==> src/rtl/sint_eq_driver_pkg.sv <==
// -----------------------------------------------------------------------------
// sint_eq_driver_pkg
//   Shared types and helpers for the signed-equality sweep driver.
//   - state_t : driver FSM states (fixed encodings).
//   - smin/smax : bit patterns of the most negative / most positive signed
//     value of a given width, returned zero-extended in 32 bits. Callers
//     truncate to their operand width.
// -----------------------------------------------------------------------------
package sint_eq_driver_pkg;

    typedef enum logic [1:0] {
        IDLE     = 2'd0,
        DRIVE    = 2'd1,
        WAIT_RSP = 2'd2,
        DONE     = 2'd3
    } state_t;

    // -2^(w-1): MSB set, everything else clear.
    function automatic logic [31:0] smin(input int w);
        return 32'd1 << (w - 1);
    endfunction

    // +2^(w-1)-1: MSB clear, everything else set.
    function automatic logic [31:0] smax(input int w);
        return (32'd1 << (w - 1)) - 32'd1;
    endfunction

endpackage

==> src/rtl/sint_pair_counter.sv <==
// -----------------------------------------------------------------------------
// sint_pair_counter
//   Nested sweep counter over every ordered pair (i0, i1) of signed WIDTH-bit
//   values, starting at (min, min) and ending at (max, max). i1 is the inner
//   (fast) digit; when it wraps from max back to min, i0 advances. Both digits
//   wrap modulo 2^WIDTH, which in two's complement walks min..-1,0..max.
//
// Ports
//   clk    in   clock, rising edge
//   rst_n  in   asynchronous active-low reset (pair returns to (min, min))
//   clr    in   synchronous clear to (min, min); wins over inc
//   inc    in   advance to the next pair
//   i0     out  outer operand
//   i1     out  inner operand
//   last   out  current pair is (max, max)
// -----------------------------------------------------------------------------
module sint_pair_counter
    import sint_eq_driver_pkg::*;
#(
    parameter int WIDTH = 3
) (
    input  logic             clk,
    input  logic             rst_n,
    input  logic             clr,
    input  logic             inc,
    output logic [WIDTH-1:0] i0,
    output logic [WIDTH-1:0] i1,
    output logic             last
);

    localparam logic [WIDTH-1:0] SMIN = WIDTH'(smin(WIDTH));
    localparam logic [WIDTH-1:0] SMAX = WIDTH'(smax(WIDTH));

    logic [WIDTH-1:0] i0_q;
    logic [WIDTH-1:0] i1_q;
    logic             i1_wrap;

    assign i1_wrap = (i1_q == SMAX);

    always_ff @(posedge clk or negedge rst_n) begin
        if (!rst_n) begin
            i0_q <= SMIN;
            i1_q <= SMIN;
        end else if (clr) begin
            i0_q <= SMIN;
            i1_q <= SMIN;
        end else if (inc) begin
            // Plain binary +1 is the signed successor with modulo wrap,
            // so max+1 lands on min without a special case.
            i1_q <= i1_q + WIDTH'(1);
            if (i1_wrap) begin
                i0_q <= i0_q + WIDTH'(1);
            end
        end
    end

    assign i0   = i0_q;
    assign i1   = i1_q;
    assign last = (i0_q == SMAX) && (i1_q == SMAX);

endmodule

==> src/rtl/sint_eq_driver.sv <==
// -----------------------------------------------------------------------------
// sint_eq_driver
//   Self-test initiator for a WIDTH-bit signed equality comparator. On start
//   it offers every ordered operand pair over a valid/ready request channel,
//   waits for the 1-bit response of each, compares it against the expected
//   I0==I1 and counts mismatches (saturating). done/pass report the outcome
//   and stay up until the next start.
//
//   One request is outstanding at a time: DRIVE offers a pair, WAIT_RSP
//   waits for its response, then the pair advances. Responses arriving
//   outside WAIT_RSP are ignored.
//
// Optional build macro
//   SINT_EQ_DRIVER_FIRST_FAIL_EN : adds fail_valid/fail_i0/fail_i1, which
//   capture the operand pair of the first mismatch in a sweep.
//
// Ports
//   CLK          in   clock, rising edge
//   ASYNCRESETN  in   asynchronous active-low reset
//   start        in   pulse; starts a sweep from IDLE or DONE
//   I0, I1       out  operand pair to the comparator
//   req_valid    out  request valid (I0/I1 stable while not accepted)
//   req_ready    in   comparator accepts the request
//   rsp_valid    in   comparator response valid
//   rsp_eq       in   comparator result, 1 = equal
//   busy         out  sweep in progress
//   done         out  sweep finished, held until next start
//   pass         out  done with zero mismatches
//   err_count    out  mismatch count, saturates at all-ones
//   fail_valid   out  (optional) a mismatch has been captured this sweep
//   fail_i0/i1   out  (optional) operand pair of the first mismatch
// -----------------------------------------------------------------------------
module sint_eq_driver
    import sint_eq_driver_pkg::*;
#(
    parameter int WIDTH = 3,
    parameter int CNT_W = 2*WIDTH + 1
) (
    input  logic             CLK,
    input  logic             ASYNCRESETN,
    input  logic             start,
    output logic [WIDTH-1:0] I0,
    output logic [WIDTH-1:0] I1,
    output logic             req_valid,
    input  logic             req_ready,
    input  logic             rsp_valid,
    input  logic             rsp_eq,
    output logic             busy,
    output logic             done,
    output logic             pass,
    output logic [CNT_W-1:0] err_count
`ifdef SINT_EQ_DRIVER_FIRST_FAIL_EN
    ,
    output logic             fail_valid,
    output logic [WIDTH-1:0] fail_i0,
    output logic [WIDTH-1:0] fail_i1
`endif
);

    state_t           state_q;
    state_t           state_d;
    logic             pair_clr;
    logic             pair_inc;
    logic             pair_last;
    logic             exp_q;
    logic [CNT_W-1:0] err_q;
    logic             rsp_take;
    logic             mismatch;

    // -------------------------------------------------------------------------
    // Operand sweep
    // -------------------------------------------------------------------------
    sint_pair_counter #(
        .WIDTH (WIDTH)
    ) u_pair (
        .clk   (CLK),
        .rst_n (ASYNCRESETN),
        .clr   (pair_clr),
        .inc   (pair_inc),
        .i0    (I0),
        .i1    (I1),
        .last  (pair_last)
    );

    // -------------------------------------------------------------------------
    // FSM
    // -------------------------------------------------------------------------
    always_ff @(posedge CLK or negedge ASYNCRESETN) begin
        if (!ASYNCRESETN) begin
            state_q <= IDLE;
        end else begin
            state_q <= state_d;
        end
    end

    always_comb begin
        state_d   = state_q;
        pair_clr  = 1'b0;
        pair_inc  = 1'b0;
        req_valid = 1'b0;
        busy      = 1'b0;
        done      = 1'b0;
        case (state_q)
            IDLE: begin
                if (start) begin
                    state_d  = DRIVE;
                    pair_clr = 1'b1;
                end
            end
            DRIVE: begin
                req_valid = 1'b1;
                busy      = 1'b1;
                if (req_ready) begin
                    state_d = WAIT_RSP;
                end
            end
            WAIT_RSP: begin
                busy = 1'b1;
                if (rsp_valid) begin
                    if (pair_last) begin
                        state_d = DONE;
                    end else begin
                        pair_inc = 1'b1;
                        state_d  = DRIVE;
                    end
                end
            end
            DONE: begin
                done = 1'b1;
                if (start) begin
                    state_d  = DRIVE;
                    pair_clr = 1'b1;
                end
            end
            default: begin
                state_d = IDLE;
            end
        endcase
    end

    // -------------------------------------------------------------------------
    // Expected value and error counter
    // -------------------------------------------------------------------------
    // The expected result is captured at the handshake so the check does not
    // depend on the operands still being on I0/I1 when the response returns.
    always_ff @(posedge CLK or negedge ASYNCRESETN) begin
        if (!ASYNCRESETN) begin
            exp_q <= 1'b0;
        end else if (state_q == DRIVE && req_ready) begin
            exp_q <= (I0 == I1);
        end
    end

    assign rsp_take = (state_q == WAIT_RSP) && rsp_valid;
    assign mismatch = rsp_take && (rsp_eq != exp_q);

    always_ff @(posedge CLK or negedge ASYNCRESETN) begin
        if (!ASYNCRESETN) begin
            err_q <= '0;
        end else if (pair_clr) begin
            err_q <= '0;
        end else if (mismatch && (err_q != {CNT_W{1'b1}})) begin
            err_q <= err_q + CNT_W'(1);
        end
    end

    assign err_count = err_q;
    assign pass      = done && (err_q == '0);

    // -------------------------------------------------------------------------
    // First-failure capture
    // -------------------------------------------------------------------------
`ifdef SINT_EQ_DRIVER_FIRST_FAIL_EN
    logic             fail_vld_q;
    logic [WIDTH-1:0] fail_i0_q;
    logic [WIDTH-1:0] fail_i1_q;

    // Operands advance on the same edge the response is consumed, so I0/I1
    // still hold the pair under test while mismatch is evaluated.
    always_ff @(posedge CLK or negedge ASYNCRESETN) begin
        if (!ASYNCRESETN) begin
            fail_vld_q <= 1'b0;
            fail_i0_q  <= '0;
            fail_i1_q  <= '0;
        end else if (pair_clr) begin
            fail_vld_q <= 1'b0;
            fail_i0_q  <= '0;
            fail_i1_q  <= '0;
        end else if (mismatch && !fail_vld_q) begin
            fail_vld_q <= 1'b1;
            fail_i0_q  <= I0;
            fail_i1_q  <= I1;
        end
    end

    assign fail_valid = fail_vld_q;
    assign fail_i0    = fail_i0_q;
    assign fail_i1    = fail_i1_q;
`endif

endmodule

==> config.mk <==
export PLATFORM = asap7
export DESIGN_NAME = sint_eq_driver
export DESIGN_NICKNAME = d
export VERILOG_FILES = /design/src/rtl/sint_eq_driver_pkg.sv /design/src/rtl/sint_pair_counter.sv /design/src/rtl/sint_eq_driver.sv
export SDC_FILE = /design/constraint.sdc
export NUM_CORES = 1
export LEC_CHECK = 0
export BUFFER_PORTS_ARGS = -buffer_cell BUFx2_ASAP7_75t_R
export CORE_UTILIZATION = 49
export CORNER = WC
export CTS_CLUSTER_SIZE = 16
export DETAILED_ROUTE_END_ITERATION = 7
export GPL_TIMING_DRIVEN = 1
export HOLD_SLACK_MARGIN = 15.0
export PLACE_DENSITY_LB_ADDON = 0.3
export SLEW_MARGIN = 0
export SYNTH_ARGS = -nofsm -noshare
export SYNTH_HDL_FRONTEND = slang
export SYNTH_SLANG_ARGS = --single-unit
==> constraint.sdc <==
# times in ps, capacitances in fF
create_clock -name CLK -period 400 [get_ports CLK]
set_input_delay 40 -clock CLK [delete_from_list [all_inputs] [get_ports CLK]]
set_output_delay 40 -clock CLK [all_outputs]
set_load 5 [all_outputs]
==> asap7_excerpts/config.mk <==
# From asap7/config.mk (excerpt)
# The design's config.mk overrides what is set with ?=.
export DONT_USE_CELLS          = *x1p*_ASAP7* *xp*_ASAP7*
export DONT_USE_CELLS          += SDF* ICG*
export PLACE_DENSITY ?= 0.60
export MIN_ROUTING_LAYER       ?= M2
export MIN_CLK_ROUTING_LAYER   ?= M4
export MAX_ROUTING_LAYER       ?= M7
==> asap7_excerpts/tech.lef <==
# From asap7/lef/asap7_tech_1x_201209.lef (excerpt)
LAYER M1
  TYPE ROUTING ;
  DIRECTION VERTICAL ;
  PITCH 0.036 ;
  WIDTH 0.018 ;
END M1
LAYER M2
  TYPE ROUTING ;
  DIRECTION HORIZONTAL ;
  WIDTH 0.018 ;
  PITCH 0.045 0.036 ;
END M2
LAYER M3
  TYPE ROUTING ;
  DIRECTION VERTICAL ;
  PITCH 0.036 ;
  WIDTH 0.018 ;
END M3
LAYER M4
  TYPE ROUTING ;
  DIRECTION HORIZONTAL ;
  PITCH 0.048 ;
  WIDTH 0.024 ;
END M4
LAYER M5
  TYPE ROUTING ;
  DIRECTION VERTICAL ;
  PITCH 0.048 ;
  WIDTH 0.024 ;
END M5
LAYER M6
  TYPE ROUTING ;
  DIRECTION HORIZONTAL ;
  PITCH 0.064 ;
  WIDTH 0.032 ;
END M6
LAYER M7
  TYPE ROUTING ;
  DIRECTION VERTICAL ;
  PITCH 0.064 ;
  WIDTH 0.032 ;
  TYPE ROUTING ;
  DIRECTION VERTICAL ;
END M7
# From asap7/lef/asap7sc7p5t_28_R_1x_220121a.lef (excerpt)
SITE asap7sc7p5t
  CLASS CORE ;
  SIZE 0.054 BY 0.270 ;
END asap7sc7p5t
==> asap7_excerpts/setRC.tcl <==
# From asap7/setRC.tcl (excerpt)
# kohm/um and fF/um, for estimates until the routed wires are extracted.
set_layer_rc -layer M2 -resistance 4.62311E-02 -capacitance 1.84542E-01
set_layer_rc -layer M3 -resistance 3.63251E-02 -capacitance 1.53955E-01
set_layer_rc -layer M4 -resistance 2.03083E-02 -capacitance 1.89434E-01
set_layer_rc -layer M5 -resistance 1.93005E-02 -capacitance 1.71593E-01
set_layer_rc -layer M6 -resistance 1.18619E-02 -capacitance 1.76146E-01
set_layer_rc -layer M7 -resistance 1.25311E-02 -capacitance 1.47030E-01
set_wire_rc -signal -resistance 3.23151E-02 -capacitance 1.73323E-01
set_wire_rc -clock -resistance 5.13971E-02 -capacitance 1.44549E-01
==> asap7_excerpts/cells.lib <==
/* An excerpt, not the whole library; the values are those that the flow read. It holds, for a
   selection of cell families, the type with the most instances after synthesis (run 1). It also
   covers part of the worst setup path after layout (run 1). Some of that path's arcs have their
   delay table, with only the index points near the path's slews and loads. Where several tables fit
   an arc's edges, the slowest sets its delay; tables that set no delay on this path are left out.
   Units and nominal conditions, the same in each file, are given once. Other cells, attributes and
   tables are omitted. */
/* asap7/lib/NLDM/asap7sc7p5t_AO_RVT_SS_nldm_211120.lib.gz */
library (asap7sc7p5t_AO_RVT_SS_nldm_211120) {
  delay_model : table_lookup;
  capacitive_load_unit (1,ff);
  leakage_power_unit : "1pW";
  time_unit : "1ps";
  voltage_unit : "1V";
  nom_temperature : 100;
  nom_voltage : 0.63;
  operating_conditions (PVT_0P63V_100C) {
    process : 1;
    temperature : 100;
    voltage : 0.63;
  }
  cell (AO21x1_ASAP7_75t_R) {
    area : 0.08748;
    leakage_power () {
      value : 1595.57;
    }
    pin (Y) {
      direction : output;
      function : "(A1 * A2) + (B)";
    }
    pin (A1) {
      direction : input;
      capacitance : 0.514506;
      rise_capacitance : 0.514506;
      fall_capacitance : 0.50706;
    }
    pin (A2) {
      direction : input;
      capacitance : 0.528252;
      rise_capacitance : 0.528014;
      fall_capacitance : 0.528252;
    }
    pin (B) {
      direction : input;
      capacitance : 0.529141;
      rise_capacitance : 0.525341;
      fall_capacitance : 0.529141;
    }
  }
}
/* asap7/lib/NLDM/asap7sc7p5t_INVBUF_RVT_SS_nldm_220122.lib.gz */
library (asap7sc7p5t_INVBUF_RVT_SS_nldm_211120) {
  lu_table_template (delay_template_7x7_x1) {
    variable_1 : input_net_transition;
    variable_2 : total_output_net_capacitance;
  }
  cell (BUFx2_ASAP7_75t_R) {
    area : 0.0729;
    pin (Y) {
      direction : output;
      function : "A";
      timing () {
        related_pin : "A";
        timing_sense : positive_unate;
        timing_type : combinational;
        cell_fall (delay_template_7x7_x1) {
          index_1 ("40, 80");
          index_2 ("1.44, 2.88");
          values ( \
            "39.9892, 44.6455", \
            "51.0861, 56.051" \
          );
        }
      }
    }
    pin (A) {
      direction : input;
      capacitance : 0.5065;
      rise_capacitance : 0.5065;
      fall_capacitance : 0.506375;
    }
  }
  cell (INVx1_ASAP7_75t_R) {
    area : 0.04374;
    leakage_power () {
      value : 707.158;
    }
    pin (Y) {
      direction : output;
      function : "!A";
    }
    pin (A) {
      direction : input;
      capacitance : 0.578766;
      rise_capacitance : 0.578766;
      fall_capacitance : 0.578112;
    }
  }
}
/* asap7/lib/NLDM/asap7sc7p5t_OA_RVT_SS_nldm_211120.lib.gz */
library (asap7sc7p5t_OA_RVT_SS_nldm_211120) {
  lu_table_template (delay_template_7x7_x1) {
    variable_1 : input_net_transition;
    variable_2 : total_output_net_capacitance;
  }
  cell (OA211x2_ASAP7_75t_R) {
    area : 0.11664;
    pin (Y) {
      direction : output;
      function : "(A1 * B * C) + (A2 * B * C)";
      timing () {
        related_pin : "A2";
        timing_sense : positive_unate;
        timing_type : combinational;
        cell_rise (delay_template_7x7_x1) {
          index_1 ("10, 20, 40");
          index_2 ("1.44, 2.88, 5.76");
          values ( \
            "38.6386, 45.1171, 56.013", \
            "41.541, 48.0157, 58.9054", \
            "47.8231, 54.2805, 65.1626" \
          );
        }
      }
    }
    pin (A1) {
      direction : input;
      capacitance : 0.452518;
      rise_capacitance : 0.450054;
      fall_capacitance : 0.452518;
    }
    pin (A2) {
      direction : input;
      capacitance : 0.481403;
      rise_capacitance : 0.481403;
      fall_capacitance : 0.480953;
    }
    pin (B) {
      direction : input;
      capacitance : 0.364942;
      rise_capacitance : 0.364942;
      fall_capacitance : 0.359935;
    }
    pin (C) {
      direction : input;
      capacitance : 0.375156;
      rise_capacitance : 0.375156;
      fall_capacitance : 0.368269;
    }
  }
}
/* asap7/lib/NLDM/asap7sc7p5t_SEQ_RVT_SS_nldm_220123.lib */
library (asap7sc7p5t_SEQ_RVT_SS_nldm_220123) {
  lu_table_template (delay_template_7x7) {
    variable_1 : input_net_transition;
    variable_2 : total_output_net_capacitance;
  }
  cell (DFFASRHQNx1_ASAP7_75t_R) {
    area : 0.37908;
    leakage_power () {
      value : 4004.39;
    }
    pin (QN) {
      direction : output;
      function : "IQN";
      timing () {
        related_pin : "CLK";
        timing_sense : non_unate;
        timing_type : rising_edge;
        cell_fall (delay_template_7x7) {
          index_1 ("20, 40, 80");
          index_2 ("1.44, 2.88");
          values ( \
            "95.2297, 109.433", \
            "102.134, 116.347", \
            "113.186, 127.4" \
          );
        }
      }
    }
    pin (CLK) {
      direction : input;
      capacitance : 0.433982;
      rise_capacitance : 0.433982;
      fall_capacitance : 0.433396;
    }
    pin (D) {
      direction : input;
      capacitance : 0.527811;
      rise_capacitance : 0.527811;
      fall_capacitance : 0.521693;
    }
    pin (RESETN) {
      direction : input;
      capacitance : 0.704025;
      rise_capacitance : 0.704025;
      fall_capacitance : 0.701066;
    }
    pin (SETN) {
      direction : input;
      capacitance : 1.02641;
      rise_capacitance : 1.02641;
      fall_capacitance : 1.0259;
    }
    ff (IQN,IQNN) {
      clear : "!SETN";
      clocked_on : "CLK";
      next_state : "!D";
      preset : "!RESETN";
    }
  }
}
/* asap7/lib/NLDM/asap7sc7p5t_SIMPLE_RVT_SS_nldm_211120.lib.gz */
library (asap7sc7p5t_SIMPLE_RVT_SS_nldm_211120) {
  lu_table_template (delay_template_7x7_x1) {
    variable_1 : input_net_transition;
    variable_2 : total_output_net_capacitance;
  }
  cell (AND3x1_ASAP7_75t_R) {
    area : 0.08748;
    leakage_power () {
      value : 1507.8;
    }
    pin (Y) {
      direction : output;
      function : "(A * B * C)";
    }
    pin (A) {
      direction : input;
      capacitance : 0.548668;
      rise_capacitance : 0.547046;
      fall_capacitance : 0.548668;
    }
    pin (B) {
      direction : input;
      capacitance : 0.511133;
      rise_capacitance : 0.511133;
      fall_capacitance : 0.501984;
    }
    pin (C) {
      direction : input;
      capacitance : 0.510343;
      rise_capacitance : 0.510343;
      fall_capacitance : 0.499426;
    }
  }
  cell (AND4x1_ASAP7_75t_R) {
    area : 0.10206;
    pin (Y) {
      direction : output;
      function : "(A * B * C * D)";
      timing () {
        related_pin : "D";
        timing_sense : positive_unate;
        timing_type : combinational;
        cell_rise (delay_template_7x7_x1) {
          index_1 ("10, 20");
          index_2 ("1.44, 2.88");
          values ( \
            "51.027, 62.0362", \
            "52.9465, 63.9305" \
          );
        }
      }
    }
    pin (A) {
      direction : input;
      capacitance : 0.553061;
      rise_capacitance : 0.552403;
      fall_capacitance : 0.553061;
    }
    pin (B) {
      direction : input;
      capacitance : 0.510941;
      rise_capacitance : 0.510941;
      fall_capacitance : 0.502132;
    }
    pin (C) {
      direction : input;
      capacitance : 0.507309;
      rise_capacitance : 0.507309;
      fall_capacitance : 0.496968;
    }
    pin (D) {
      direction : input;
      capacitance : 0.526481;
      rise_capacitance : 0.526481;
      fall_capacitance : 0.514802;
    }
  }
  cell (AND5x1_ASAP7_75t_R) {
    area : 0.11664;
    pin (Y) {
      direction : output;
      function : "(A * B * C * D * E)";
      timing () {
        related_pin : "D";
        timing_sense : positive_unate;
        timing_type : combinational;
        cell_rise (delay_template_7x7_x1) {
          index_1 ("20, 40, 80");
          index_2 ("5.76, 11.52");
          values ( \
            "94.3421, 132.114", \
            "97.9564, 135.735", \
            "104.178, 141.967" \
          );
        }
      }
    }
    pin (A) {
      direction : input;
      capacitance : 0.481024;
      rise_capacitance : 0.479277;
      fall_capacitance : 0.481024;
    }
    pin (B) {
      direction : input;
      capacitance : 0.433086;
      rise_capacitance : 0.433086;
      fall_capacitance : 0.423627;
    }
    pin (C) {
      direction : input;
      capacitance : 0.431762;
      rise_capacitance : 0.431762;
      fall_capacitance : 0.420615;
    }
    pin (D) {
      direction : input;
      capacitance : 0.431474;
      rise_capacitance : 0.431474;
      fall_capacitance : 0.420947;
    }
    pin (E) {
      direction : input;
      capacitance : 0.469494;
      rise_capacitance : 0.469494;
      fall_capacitance : 0.456673;
    }
  }
  cell (OR3x1_ASAP7_75t_R) {
    area : 0.08748;
    leakage_power () {
      value : 1201.74;
    }
    pin (Y) {
      direction : output;
      function : "(A) + (B) + (C)";
    }
    pin (A) {
      direction : input;
      capacitance : 0.549179;
      rise_capacitance : 0.549179;
      fall_capacitance : 0.548439;
    }
    pin (B) {
      direction : input;
      capacitance : 0.510903;
      rise_capacitance : 0.504309;
      fall_capacitance : 0.510903;
    }
    pin (C) {
      direction : input;
      capacitance : 0.511424;
      rise_capacitance : 0.50249;
      fall_capacitance : 0.511424;
    }
  }
  cell (XNOR2x2_ASAP7_75t_R) {
    area : 0.16038;
    pin (Y) {
      direction : output;
      function : "(A * B) + (!A * !B)";
      timing () {
        related_pin : "A";
        timing_sense : negative_unate;
        timing_type : combinational;
        when : "!B";
        cell_rise (delay_template_7x7_x1) {
          index_1 ("5, 10, 20");
          index_2 ("1.44, 2.88");
          values ( \
            "43.5186, 48.7581", \
            "44.8623, 50.1019", \
            "47.3637, 52.6125" \
          );
        }
      }
    }
    pin (A) {
      direction : input;
      capacitance : 0.902191;
      rise_capacitance : 0.901377;
      fall_capacitance : 0.902191;
    }
    pin (B) {
      direction : input;
      capacitance : 0.858791;
      rise_capacitance : 0.858791;
      fall_capacitance : 0.773648;
    }
  }
}
# --- The excerpt's cells in the synthesized netlist (run 1) ---
synth_cells_by_type:
  columns: ["cell", "n", "total_area_um2"]
  rows:
  - ["INVx1", 17, 0.744]
  - ["DFFASRHQNx1", 16, 6.065]
  - ["OR3x1", 10, 0.875]
  - ["AND3x1", 7, 0.612]
  - ["AO21x1", 7, 0.612]
  - ["AND5x1", 4, 0.467]
  - ["OA211x2", 3, 0.350]
  - ["AND4x1", 3, 0.306]
  - ["XNOR2x2", 2, 0.321]
  - ["BUFx2", 2, 0.146]
  - ["types not in the excerpt (15)", 41, 4.534]
  - ["total", 112, 15.032]

# --- Slew, load and delay along the final worst setup path (run 1) ---
# Extracted parasitics: loads include the wires, and delays are computed at the effective capacitance, not at the whole load.
layout_path_start:
  path_type: "reg-to-reg"
  launch_clock_arrival_ps: 64.4
layout_path_arcs:
  columns: ["cell", "pins", "edges", "input_wire_delay_ps", "input_transition_ps", "load_fF", "arc_delay_ps"]
  rows:
  - ["DFFASRHQNx1", "CLK to QN", "rise to fall", 0.0, 44.4, 2.29, 111.6]
  - ["BUFx2", "A to Y", "fall to fall", 0.1, 54.7, 2.04, 46.0]
  - ["XNOR2x2", "A to Y", "fall to rise", 0.1, 19.2, 1.19, 46.2]
  - ["AND4x1", "D to Y", "rise to rise", 0.1, 17.7, 1.92, 56.1]
  - ["AND5x1", "D to Y", "rise to rise", 0.2, 41.3, 0.89, 66.2]
  - ["OA211x2", "A2 to Y", "rise to rise", 0.1, 27.2, 0.73, 40.6]
layout_capture:
  t_arrival_ps: 431.8
  required_ps: 439.3
  path_slack_ps: 7.5

==> results by group, run 1 <==
Outcome
  – Status: finished clean

Timing
  – Unrepaired setup endpoints after global routing: false
  – Maximum achievable frequency: 2550 MHz
  – Slew margin rel.: 69.2%
  – Worst hold margin: 19.2 ps
  – Post-layout minimum cycle time: 393 ps
  – Min setup slack post-route: 7.48 ps
  – Final period utilization: 98.1%
  – Fin Clk Skew: 4.97 ps
  – Worst-margin pin slew: 98.5 ps
  – Fin. Hold Viols: 0
  – Final Setup Violations: 0
  – Max-slew violation count: 0

Detailed routing
  – Wire length per cell after detailed routing: 1.55 um
  – Vias after detailed routing: 1,241
  – Via/cell ratio: 6.14
  – WL final: 313 um
  – Total length of routed M3 wires: 166 um
  – Wl on M2: 107 um
  – Antenna-violating nets left: 0
  – Post-route DRC violation count: 0
  – Starting DRC count in detailed routing: 15
  – Routed wire length on M4: 28 um
  – Initial DRT Pass Iterations: 2

Clock network
  – TritonCTS clock tree: done
  – Latest clock arrival within the worst-skew pair: 65 ps
  – CTS Root Buffer Type: BUFx2_ASAP7_75t_R
  – Clock Sinks: 16
  – Clock-pin transition on the worst setup and hold timing paths: 44 ps
  – Number of CTS-inserted buffers: 3
  – H-tree depth reported by CTS: 1
  – Clock Tree Buf Depth: 2

Synthesis
  – YS warnings: 1
  – Share of synthesized area occupied by flip-flops and latches: 40.3%
  – Number of distinct library cells after synthesis: 25
  – Gate count of the mapped netlist: 112
  – Post-synthesis sequential element count: 16
  – Average size of a mapped cell: 0.134 um^2
  – Async set or reset register ratio after synthesis: 100%
  – Most used flip-flop cell after synthesis: DFFASRHQNx1_ASAP7_75t_R
  – Syn Std Cell Area: 15.0 um^2

Global routing
  – Wire length of the first global-routing pass: 512 um
  – Vias in the first global route: 1,184
  – Maximum number of pins on one net before global-route repair: 15
  – Final global-route overflow total: 0
  – All-layer global routing usage: 6.93%

Critical path
  – Max stage delay on crit path: 112 ps
  – Crit Path Category: reg -> reg
  – Minimum setup slack among reg-to-reg paths: 7 ps
  – CP cell instances: BUFx2 -> XNOR2x2 -> AND4x1 -> AND5x1 -> OA211x2
  – CP max FO: 3
  – Endpoint of the worst-slack reg-to-reg timing path: err_count[5]
  – Worst path required time: 439 ps
  – Data arrival time at the worst-slack endpoint: 432 ps
  – Largest delay share family, worst path: simple AND/OR/NAND/NOR gates
  – Type of destination of the critical path: flop
  – Combined buffer and inverter count along the critical path: 1
  – Stages on worst setup path: 5
  – Path depth of the worst reg2reg path: 5
  – Critical-path cell with the highest stage delay: DFFASRHQNx1_ASAP7_75t_R
  – Endpoint of the most critical setup path: err_count[5]
  – Reg-to-reg critical path startpoint: exp_q
  – Launching element type of the critical path: flop
  – Critical path launch point: exp_q

Placed design
  – Final Wtd Congestion: 0.498
  – Final HPWL from detailed placement: 244 um
  – Count of input and output buffers: 22
  – Instance area at placement: 18.5 um^2
  – Post-placement worst setup slack: 13.2 ps

Finish
  – Total non-filler cell area in the finished layout: 19.4 um^2
  – Share of layout cells above drive strength 1: 35.8%
  – Number of nets in the final layout: 169
  – Layout Area Growth over Synthesis: 28.8%
  – Antenna cell count: 0
  – Final core utilization: 65.1%

Power and ir drop
  – Switching component of the power: 0.0000724 W
  – Net Sw Frac: 45.9%
  – Sequential power share: 28.0%
  – Internal cell power: 0.0000850 W
  – LEAKAGE: 205 nW
  – Comb pwr share: 56.5%
  – Share of power burned in the clock network: 15.5%
  – Total power density per cell area: 8140 mW/mm^2
  – Peak VDD IR: 6.02 mV
  – Pwr Total: 0.000158 W

Floorplanning
  – Overall die area: 56.8 um^2
  – Die H: 7.54 um
  – Cell Rows: 20
  – Initial core utilization: 50.5%
  – Placeable core area: 29.7 um^2
  – Boundary pin count: 23
  – Die boundary width: 7.54 um

Hold path
  – HP Class: in -> reg

Run
  – Maximum capacitance violations: 0
[power by group through the flow]
stage                      Clock, W  Sequential (W)  Combinational [W]
final                     0.0000244       0.0000441          0.0000891
after global routing      0.0000259       0.0000447          0.0000930
after CTS                 0.0000249       0.0000441          0.0000896
after detailed placement          0       0.0000450          0.0000888
after global placement            0       0.0000446          0.0000882
after floorplan                   0       0.0000436          0.0000696
[area by class of cell]
class	count	area (um^2)
Sequential cell	16	6.07
Tap cell	40	1.17
Multi-Input combinational cell	74	7.74
Fill cell	190	10.4
Clock buffer	4	0.394
Inverter	17	0.744
Tie cell	16	0.700
Timing Repair Buffer	35	2.55
[per-layer routing]
| layer | share of wire, % | vias up | global-route usage (%) |
|---|---|---|---|
| M7 | 0 | - | 0 |
| M6 | 0 | 0 | 0 |
| M5 | 3.8 | 0 | 2.50 |
| M4 | 8.9 | 15 | 2.30 |
| M3 | 53 | 75 | 15.2 |
| M2 | 34 | 675 | 13.6 |
| M1 | - | 476 | - |
[worst min path at each step]
stage / from / end / depth (start not counted)
3_3_place_gp: ASYNCRESETN / err_count[2] / 1
3_5_place_dp: ASYNCRESETN / err_count[0] / 1
2_1_floorplan: ASYNCRESETN / u_pair.i0[2] / 0
6_report: req_ready / exp_q / 4
5_1_grt: start / state_q[1] / 3
4_1_cts: rsp_valid / state_q[1] / 3
[what timing repair did]
action	CTS	global route
setup buffers	0	2
endpoints found under the hold margin	16	1
resized for setup	0	0
setup endpoints to repair	0	1
hold buffers	4	1
[cells in the mapped netlist, types with 3 or more instances]
library cell / instances / area, um^2
OA211x2_ASAP7_75t_R: 3 / 0.350
OAI21x1_ASAP7_75t_R: 4 / 0.467
XOR2x2_ASAP7_75t_R: 3 / 0.481
OR3x1_ASAP7_75t_R: 10 / 0.875
OR4x2_ASAP7_75t_R: 4 / 0.467
AND2x2_ASAP7_75t_R: 3 / 0.262
NAND2x1_ASAP7_75t_R: 3 / 0.262
AO21x1_ASAP7_75t_R: 7 / 0.612
DFFASRHQNx1_ASAP7_75t_R: 16 / 6.07
AND4x1_ASAP7_75t_R: 3 / 0.306
AND5x1_ASAP7_75t_R: 4 / 0.467
AND3x1_ASAP7_75t_R: 7 / 0.612
AOI21x1_ASAP7_75t_R: 3 / 0.350
INVx1_ASAP7_75t_R: 17 / 0.744
NOR2x1_ASAP7_75t_R: 7 / 0.612
OR5x1_ASAP7_75t_R: 4 / 0.467
[worst min-delay path, cell delays in order]
cell                 delay [ps]
BUFx2_ASAP7_75t_R            20
NAND2x1_ASAP7_75t_R          15
NOR2x1_ASAP7_75t_R           22
OAI21x1_ASAP7_75t_R          16
[state kept, by name, indices dropped and copies added (netlist names)]
register,count
exp_q,1
state_q,2
u_pair.i0,3
err_count,7
u_pair.i1,3
[cell usage in the layout (no fill, tap or decap), types with 2 or more instances in the layout]
master,instances
AND2x2_ASAP7_75t_R,3
AND3x1_ASAP7_75t_R,7
AND4x1_ASAP7_75t_R,3
AND5x1_ASAP7_75t_R,4
AO21x1_ASAP7_75t_R,7
AOI21x1_ASAP7_75t_R,3
BUFx2_ASAP7_75t_R,38
DFFASRHQNx1_ASAP7_75t_R,16
INVx1_ASAP7_75t_R,17
NAND2x1_ASAP7_75t_R,3
NOR2x1_ASAP7_75t_R,7
OA211x2_ASAP7_75t_R,3
OA21x2_ASAP7_75t_R,2
OAI21x1_ASAP7_75t_R,4
OR2x2_ASAP7_75t_R,2
OR3x1_ASAP7_75t_R,10
OR4x2_ASAP7_75t_R,4
OR5x1_ASAP7_75t_R,4
TIEHIx1_ASAP7_75t_R,16
XNOR2x2_ASAP7_75t_R,2
XOR2x2_ASAP7_75t_R,3
[kinds of logic after synthesis]
kind of cell              Yosys count  share of synthesized area [%]
and+or+nand+nor                    48                           30.6
buffers and inverters              21                           7.86
AOI/OAI and AO/OA                  20                           14.4
DFF                                16                           40.3
xor gates and xnor gates            6                           6.50
other                               1                          0.291
[through the flow]
stage          std cells  TNS [ps]
2_1_floorplan        127     -13.6
3_3_place_gp         191         0
3_5_place_dp         191         0
4_1_cts              199         0
5_1_grt              202         0
6_report             202         0
(Power assumes the default switching activity.)
==> inputs of run 2 (changes only) <==
--- a/config.mk
+++ b/config.mk
@@ -13,6 +13,7 @@
 export GPL_TIMING_DRIVEN = 1
 export HOLD_SLACK_MARGIN = 15.0
 export PLACE_DENSITY_LB_ADDON = 0.3
+export SETUP_SLACK_MARGIN = 20.0
 export SLEW_MARGIN = 0
 export SYNTH_ARGS = -nofsm -noshare
 export SYNTH_HDL_FRONTEND = slang
==> constraint.sdc (replaced) <==
# times in ps, capacitances in fF
create_clock -name CLK -period 400 [get_ports CLK]
set_input_delay 40 -clock CLK [delete_from_list [all_inputs] [get_ports CLK]]
set_output_delay 40 -clock CLK [all_outputs]
set_load 1 [all_outputs]
==> run 2 against run 1 <==
Net effect:
- total power shrank 6.9%
- global-route usage increased by 0.22 points
- hold slack got worse by 1.5 ps
- first-iteration DRC count up 130%
- critical endpoint is now err_count[1]
- largest cell class unchanged
==> results by group, run 2 (same netlist as run 1, synthesis figures left out) <==
Timing
  – Slew margin rel.: 68.3% (was 69.2%)
  – Maximum achievable frequency: 2650 MHz (was 2550 MHz)
  – Max-slew violation count: 0 (unchanged)
  – Fin Clk Skew: 5.29 ps (was 4.97 ps)
  – Worst-margin pin slew: 101 ps (was 98.5 ps)
  – Post-layout minimum cycle time: 377 ps (was 393 ps)
  – Final Setup Violations: 0 (unchanged)
  – Final period utilization: 94.3% (was 98.1%)
  – Unrepaired setup endpoints after global routing: true (was false)
  – Setup tns final: 0 ps (unchanged)
  – Worst hold margin: 17.7 ps (was 19.2 ps)
  – Fin. Hold Viols: 0 (unchanged)

Global routing
  – M2 Resource Use GR: 14.7% (was 13.6%)
  – All-layer global routing usage: 7.15% (was 6.93%)
  – M4 Usage GRT: 2.08% (was 2.30%)
  – Busiest grt layer: M3 (unchanged)
  – Vias in the first global route: 1,233 (was 1,184)
  – Wire length of the first global-routing pass: 535 um (was 512 um)
  – GRT M3 Usage: 15.4% (was 15.2%)
  – Maximum number of pins on one net before global-route repair: 15 (unchanged)
  – Final global-route overflow total: 0 (unchanged)

Power and ir drop
  – Peak VDD IR: 6.11 mV (was 6.02 mV)
  – LEAKAGE: 214 nW (was 205 nW)
  – Total power density per cell area: 7420 mW/mm^2 (was 8140 mW/mm^2)

Outcome
  – Status: finished clean (unchanged)

Detailed routing
  – Wire length per cell after detailed routing: 1.54 um (was 1.55 um)
  – Vias after detailed routing: 1,283 (was 1,241)
  – Antenna-violating nets left: 0 (unchanged)
  – Starting DRC count in detailed routing: 34 (was 15)
  – WL final: 319 um (was 313 um)
  – Initial DRT Pass Iterations: 2 (unchanged)
  – Via/cell ratio: 6.20 (was 6.14)
  – Post-route DRC violation count: 0 (unchanged)

Placed design
  – Count of input and output buffers: 22 (unchanged)
  – Final HPWL from detailed placement: 235 um (was 244 um)
  – Final Wtd Congestion: 0.493 (was 0.498)

Floorplanning
  – Cell Rows: 20 (unchanged)
  – Die H: 7.54 um (unchanged)
  – Boundary pin count: 23 (unchanged)
  – Die boundary width: 7.54 um (unchanged)
  – Overall die area: 56.8 um^2 (unchanged)
  – Placeable core area: 29.7 um^2 (unchanged)
  – Initial core utilization: 50.5% (unchanged)

Clock network
  – Clock Tree Buf Depth: 2 (unchanged)
  – Latest clock arrival within the worst-skew pair: 65 ps (about the same)
  – TritonCTS clock tree: done (unchanged)
  – CTS Root Buffer Type: BUFx2_ASAP7_75t_R (unchanged)
  – Clock Sinks: 16 (unchanged)
  – Clock-pin transition on the worst setup and hold timing paths: 45 ps (was 44 ps)
  – H-tree depth reported by CTS: 1 (unchanged)
  – Number of CTS-inserted buffers: 3 (unchanged)

Critical path
  – Launching element type of the critical path: flop (unchanged)
  – Crit Path Category: reg -> reg (unchanged)
  – Data arrival time at the worst-slack endpoint: 445 ps (was 432 ps)
  – CP max FO: 7 (was 3)
  – Worst path required time: 468 ps (was 439 ps)
  – Type of destination of the critical path: flop (unchanged)

Finish
  – Most common cell after layout, fill and taps aside: BUFx2_ASAP7_75t_R (unchanged)
  – Number of flip-flops in the largest register: 7 (unchanged)
  – Share of layout cells above drive strength 1: 38.3% (was 35.8%)
  – Layout Area Growth over Synthesis: 31.6% (was 28.8%)
  – Commonest cells after routing, fill and taps aside: BUFx2_ASAP7_75t_R, INVx1_ASAP7_75t_R, DFFASRHQNx1_ASAP7_75t_R, TIEHIx1_ASAP7_75t_R, OR3x1_ASAP7_75t_R (unchanged)
  – Number of nets in the final layout: 174 (was 169)
  – Antenna cell count: 0 (unchanged)

Run
  – Maximum capacitance violations: 0 (unchanged)

Hold path
  – HP Class: in -> reg (unchanged)
-- run 2: final timing paths --
| kind | startpoint | end | slack (ps) | depth (start not counted) |
|---|---|---|---|---|
| min in group asynchronous | ASYNCRESETN | u_pair.i1[2] | 24 | 4 |
| min reg2reg | err_count[6] | err_count[6] | 104 | 1 |
| max | exp_q | err_count[1] | 23 | 5 |
| max reg2reg | exp_q | err_count[1] | 23 | 5 |
| max in group asynchronous | ASYNCRESETN | u_pair.i0[0] | 280 | 5 |
| min | rsp_valid | state_q[1] | 18 | 3 |
-- run 2: worst max-delay path, stage by stage, from the launching register on --
cell and delay [ps]:
DFFASRHQNx1_ASAP7_75t_R 111, XOR2x1_ASAP7_75t_R 47, OR4x2_ASAP7_75t_R 87, BUFx2_ASAP7_75t_R 40, OR4x2_ASAP7_75t_R 67, AND3x1_ASAP7_75t_R 28
-- run 2: repair_timing --
| item | in CTS | in global routing |
|---|---|---|
| setup buffers | 5 | 2 |
| setup endpoints to repair | 3 | 4 |
| hold endpoints to repair | 16 | 0 |
| pin swaps | 2 | 2 |
| resized for setup | 2 | 2 |
| hold buffers | 4 | 0 |
-- run 2: per-layer routing --
metal	vias to the layer above	routed length [um]	share of wire (%)
M5	0	12	3.8
M3	71	170	53
M1	486	-	-
M7	-	0	0
M2	710	112	35
M4	16	24	7.5
M6	0	0	0
-- run 2: area by class of cell --
cell class	instances	area, um^2
well taps	40	1.17
inverters	17	0.744
flip-flops and latches	16	6.07
fillers	178	9.96
tie cells	16	0.700
clock buffers	4	0.394
multi-input cells	74	7.76
repair buffers	40	2.96
-- run 2: per-stage QoR --
step,utilization [%],total power [W],worst slack [ps],cells,cell area [um^2]
3_5_place_dp,62.3,0.000119,16.8,192,18.5
3_3_place_gp,62.3,0.000118,21.6,192,18.5
4_1_cts,65.9,0.000146,21.3,205,19.6
2_1_floorplan,-,0.0000981,-11.4,127,15.7
6_report,66.5,0.000147,22.6,207,19.8
5_1_grt,66.5,0.000153,18.0,207,19.8
-- run 2: where the power goes --
part           internal (W)  switching [W]
Sequential        0.0000360     0.00000667
Combinational     0.0000390      0.0000404
Clock             0.0000126      0.0000119
==> inputs of run 3 (changes only) <==
--- a/config.mk
+++ b/config.mk
@@ -12,7 +12,7 @@
 export DETAILED_ROUTE_END_ITERATION = 7
 export GPL_TIMING_DRIVEN = 1
 export HOLD_SLACK_MARGIN = 15.0
-export PLACE_DENSITY_LB_ADDON = 0.3
+export PLACE_DENSITY = 0.76
 export SETUP_SLACK_MARGIN = 20.0
 export SLEW_MARGIN = 0
 export SYNTH_ARGS = -nofsm -noshare
==> run 3 against run 2 <==
Net effect:
- global-route usage shrank 0.26 points
- cell area grew 0.29%
- total power grew 2.3%
- register-to-register slack gained 3 ps
- clock power is essentially flat
- routed wire length shrank 1.3%
- die area is the same
- cell count is the same
- maximum frequency grew 0.71%
- hold slack gained 2.3 ps
- setup slack gained 2.6 ps
- largest power group unchanged
- highest routed layer unchanged
==> results by group, run 3 (same netlist as run 1, synthesis figures left out) <==
Clock network
  – Latest clock arrival within the worst-skew pair: 65 ps (about the same)
  – Number of CTS-inserted buffers: 3 (unchanged)
  – Clock Sinks: 16 (unchanged)
  – TritonCTS clock tree: done (unchanged)
  – Clock Tree Buf Depth: 2 (unchanged)
  – Clock-pin transition on the worst setup and hold timing paths: 46 ps (was 45 ps)
  – CTS Root Buffer Type: BUFx2_ASAP7_75t_R (unchanged)
  – H-tree depth reported by CTS: 1 (unchanged)

Finish
  – Layout Area Growth over Synthesis: 32.0% (was 31.6%)
  – Area of all sequential standard cells: 6.07 um^2 (unchanged)
  – Number of nets in the final layout: 174 (unchanged)
  – Total non-filler cell area in the finished layout: 19.8 um^2 (about the same)
  – Multi-input gate area: 7.76 um^2 (unchanged)
  – Number of flip-flops in the largest register: 7 (unchanged)
  – Antenna cell count: 0 (unchanged)
  – Fill count: 175 (was 178)
  – Most common cell after layout, fill and taps aside: BUFx2_ASAP7_75t_R (unchanged)
  – Share of layout cells above drive strength 1: 38.3% (unchanged)
  – Commonest cells after routing, fill and taps aside: BUFx2_ASAP7_75t_R, INVx1_ASAP7_75t_R, DFFASRHQNx1_ASAP7_75t_R, TIEHIx1_ASAP7_75t_R, OR3x1_ASAP7_75t_R (unchanged)

Floorplanning
  – Placeable core area: 29.7 um^2 (unchanged)
  – Cell Rows: 20 (unchanged)
  – Boundary pin count: 23 (unchanged)
  – Die H: 7.54 um (unchanged)
  – Initial core utilization: 50.5% (unchanged)
  – Die boundary width: 7.54 um (unchanged)
  – Overall die area: 56.8 um^2 (unchanged)

Detailed routing
  – Initial DRT Pass Iterations: 2 (unchanged)
  – Antenna-violating nets left: 0 (unchanged)
  – WL final: 315 um (was 319 um)
  – Wire length per cell after detailed routing: 1.52 um (was 1.54 um)
  – Vias after detailed routing: 1,263 (was 1,283)
  – Via/cell ratio: 6.10 (was 6.20)
  – Starting DRC count in detailed routing: 47 (was 34)
  – Post-route DRC violation count: 0 (unchanged)

Power and ir drop
  – Pwr Total: 0.000150 W (was 0.000147 W)
  – Peak VDD IR: 5.66 mV (was 6.11 mV)
  – Total power density per cell area: 7570 mW/mm^2 (was 7420 mW/mm^2)
  – LEAKAGE: 216 nW (was 214 nW)

Critical path
  – Type of destination of the critical path: flop (unchanged)
  – Worst path required time: 438 ps (was 468 ps)
  – Launching element type of the critical path: flop (unchanged)
  – Reg-to-reg critical path startpoint: state_q[0] (was exp_q)
  – Crit Path Category: reg -> reg (unchanged)
  – Critical path launch point: state_q[0] (was exp_q)
  – Data arrival time at the worst-slack endpoint: 413 ps (was 445 ps)
  – CP max FO: 7 (unchanged)

Timing
  – Final period utilization: 93.7% (was 94.3%)
  – Final Setup Violations: 0 (unchanged)
  – Worst-margin pin slew: 100 ps (was 101 ps)
  – Unrepaired setup endpoints after global routing: false (was true)
  – Setup tns final: 0 ps (unchanged)
  – Fin Clk Skew: 5.95 ps (was 5.29 ps)
  – Min setup slack post-route: 25.3 ps (was 22.6 ps)
  – Post-layout minimum cycle time: 375 ps (was 377 ps)
  – Max-slew violation count: 0 (unchanged)
  – Maximum achievable frequency: 2670 MHz (was 2650 MHz)
  – Worst hold margin: 20.0 ps (was 17.7 ps)
  – Slew margin rel.: 68.7% (was 68.3%)
  – Fin. Hold Viols: 0 (unchanged)

Run
  – Maximum capacitance violations: 0 (unchanged)

Global routing
  – All-layer global routing usage: 6.88% (was 7.15%)
  – Final global-route overflow total: 0 (unchanged)
  – Maximum number of pins on one net before global-route repair: 15 (unchanged)
  – Wire length of the first global-routing pass: 522 um (was 535 um)
  – Vias in the first global route: 1,205 (was 1,233)

Hold path
  – Hold path start: rsp_valid (unchanged)
  – HP Class: in -> reg (unchanged)

Placed design
  – Final HPWL from detailed placement: 238 um (was 235 um)
  – Post-placement worst setup slack: 21.6 ps (was 16.8 ps)
  – Count of input and output buffers: 22 (unchanged)
  – Instance area at placement: 18.5 um^2 (unchanged)
  – Final Wtd Congestion: 0.481 (was 0.493)

Outcome
  – Status: finished clean (unchanged)
-- run 3: area by class of cell --
type	instances	share of cell area (%)
Inverter	17	3.75
Sequential cell	16	30.6
Tie cell	16	3.53
Clock buffer	4	1.98
Multi-Input combinational cell	74	39.1
Timing Repair Buffer	40	15.2
Tap cell	40	5.88
-- run 3: worst paths after layout --
path / slack, ps / cells after the start / end
hold reg to reg: 106 / 1 / err_count[6]
max in group asynchronous: 283 / 5 / exp_q
hold / removal: 20 / 3 / state_q[1]
setup / recovery: 25 / 6 / err_count[3]
setup reg to reg: 25 / 6 / err_count[3]
min in group asynchronous: 22 / 4 / u_pair.i0[2]
-- run 3: power breakdown --
group / leakage, nW / switching (W) / internal, W
combinational: 175 / 0.0000403 / 0.0000422
clock: 6.13 / 0.0000119 / 0.0000126
sequential: 34.0 / 0.00000696 / 0.0000360
total: 216 / 0.0000592 / 0.0000908
-- run 3: worst max-delay path, stage by stage (launching register included) --
cell and delay, ps:
DFFASRHQNx1_ASAP7_75t_R 101, BUFx2_ASAP7_75t_R 39, INVx1_ASAP7_75t_R 16, OR4x2_ASAP7_75t_R 88
BUFx2_ASAP7_75t_R 46, OAI21x1_ASAP7_75t_R 19, AND3x1_ASAP7_75t_R 38
-- run 3: stage by stage --
step                      cells  util [%]
final                       207      66.7
after global routing        207      66.7
after CTS                   202      65.2
after detailed placement    192      62.3
after global placement      192      62.3
after floorplan             127         -
-- run 3: timing repair --
item	4_1_cts	5_1_grt
hold buffers	4	0
setup buffers	2	5
endpoints found under the setup margin	2	5
hold endpoints to repair	16	0
resized for setup	2	3
pin swaps	0	3
-- run 3: routing by layer --
metal | GRT usage, % | vias to the layer above | wire, um
M7 | 0 | - | 0
M6 | 0 | 0 | 0
M5 | 2.13 | 0 | 9
M4 | 2.23 | 11 | 32
M3 | 14.8 | 68 | 165
M2 | 14.4 | 698 | 108
M1 | - | 486 | -
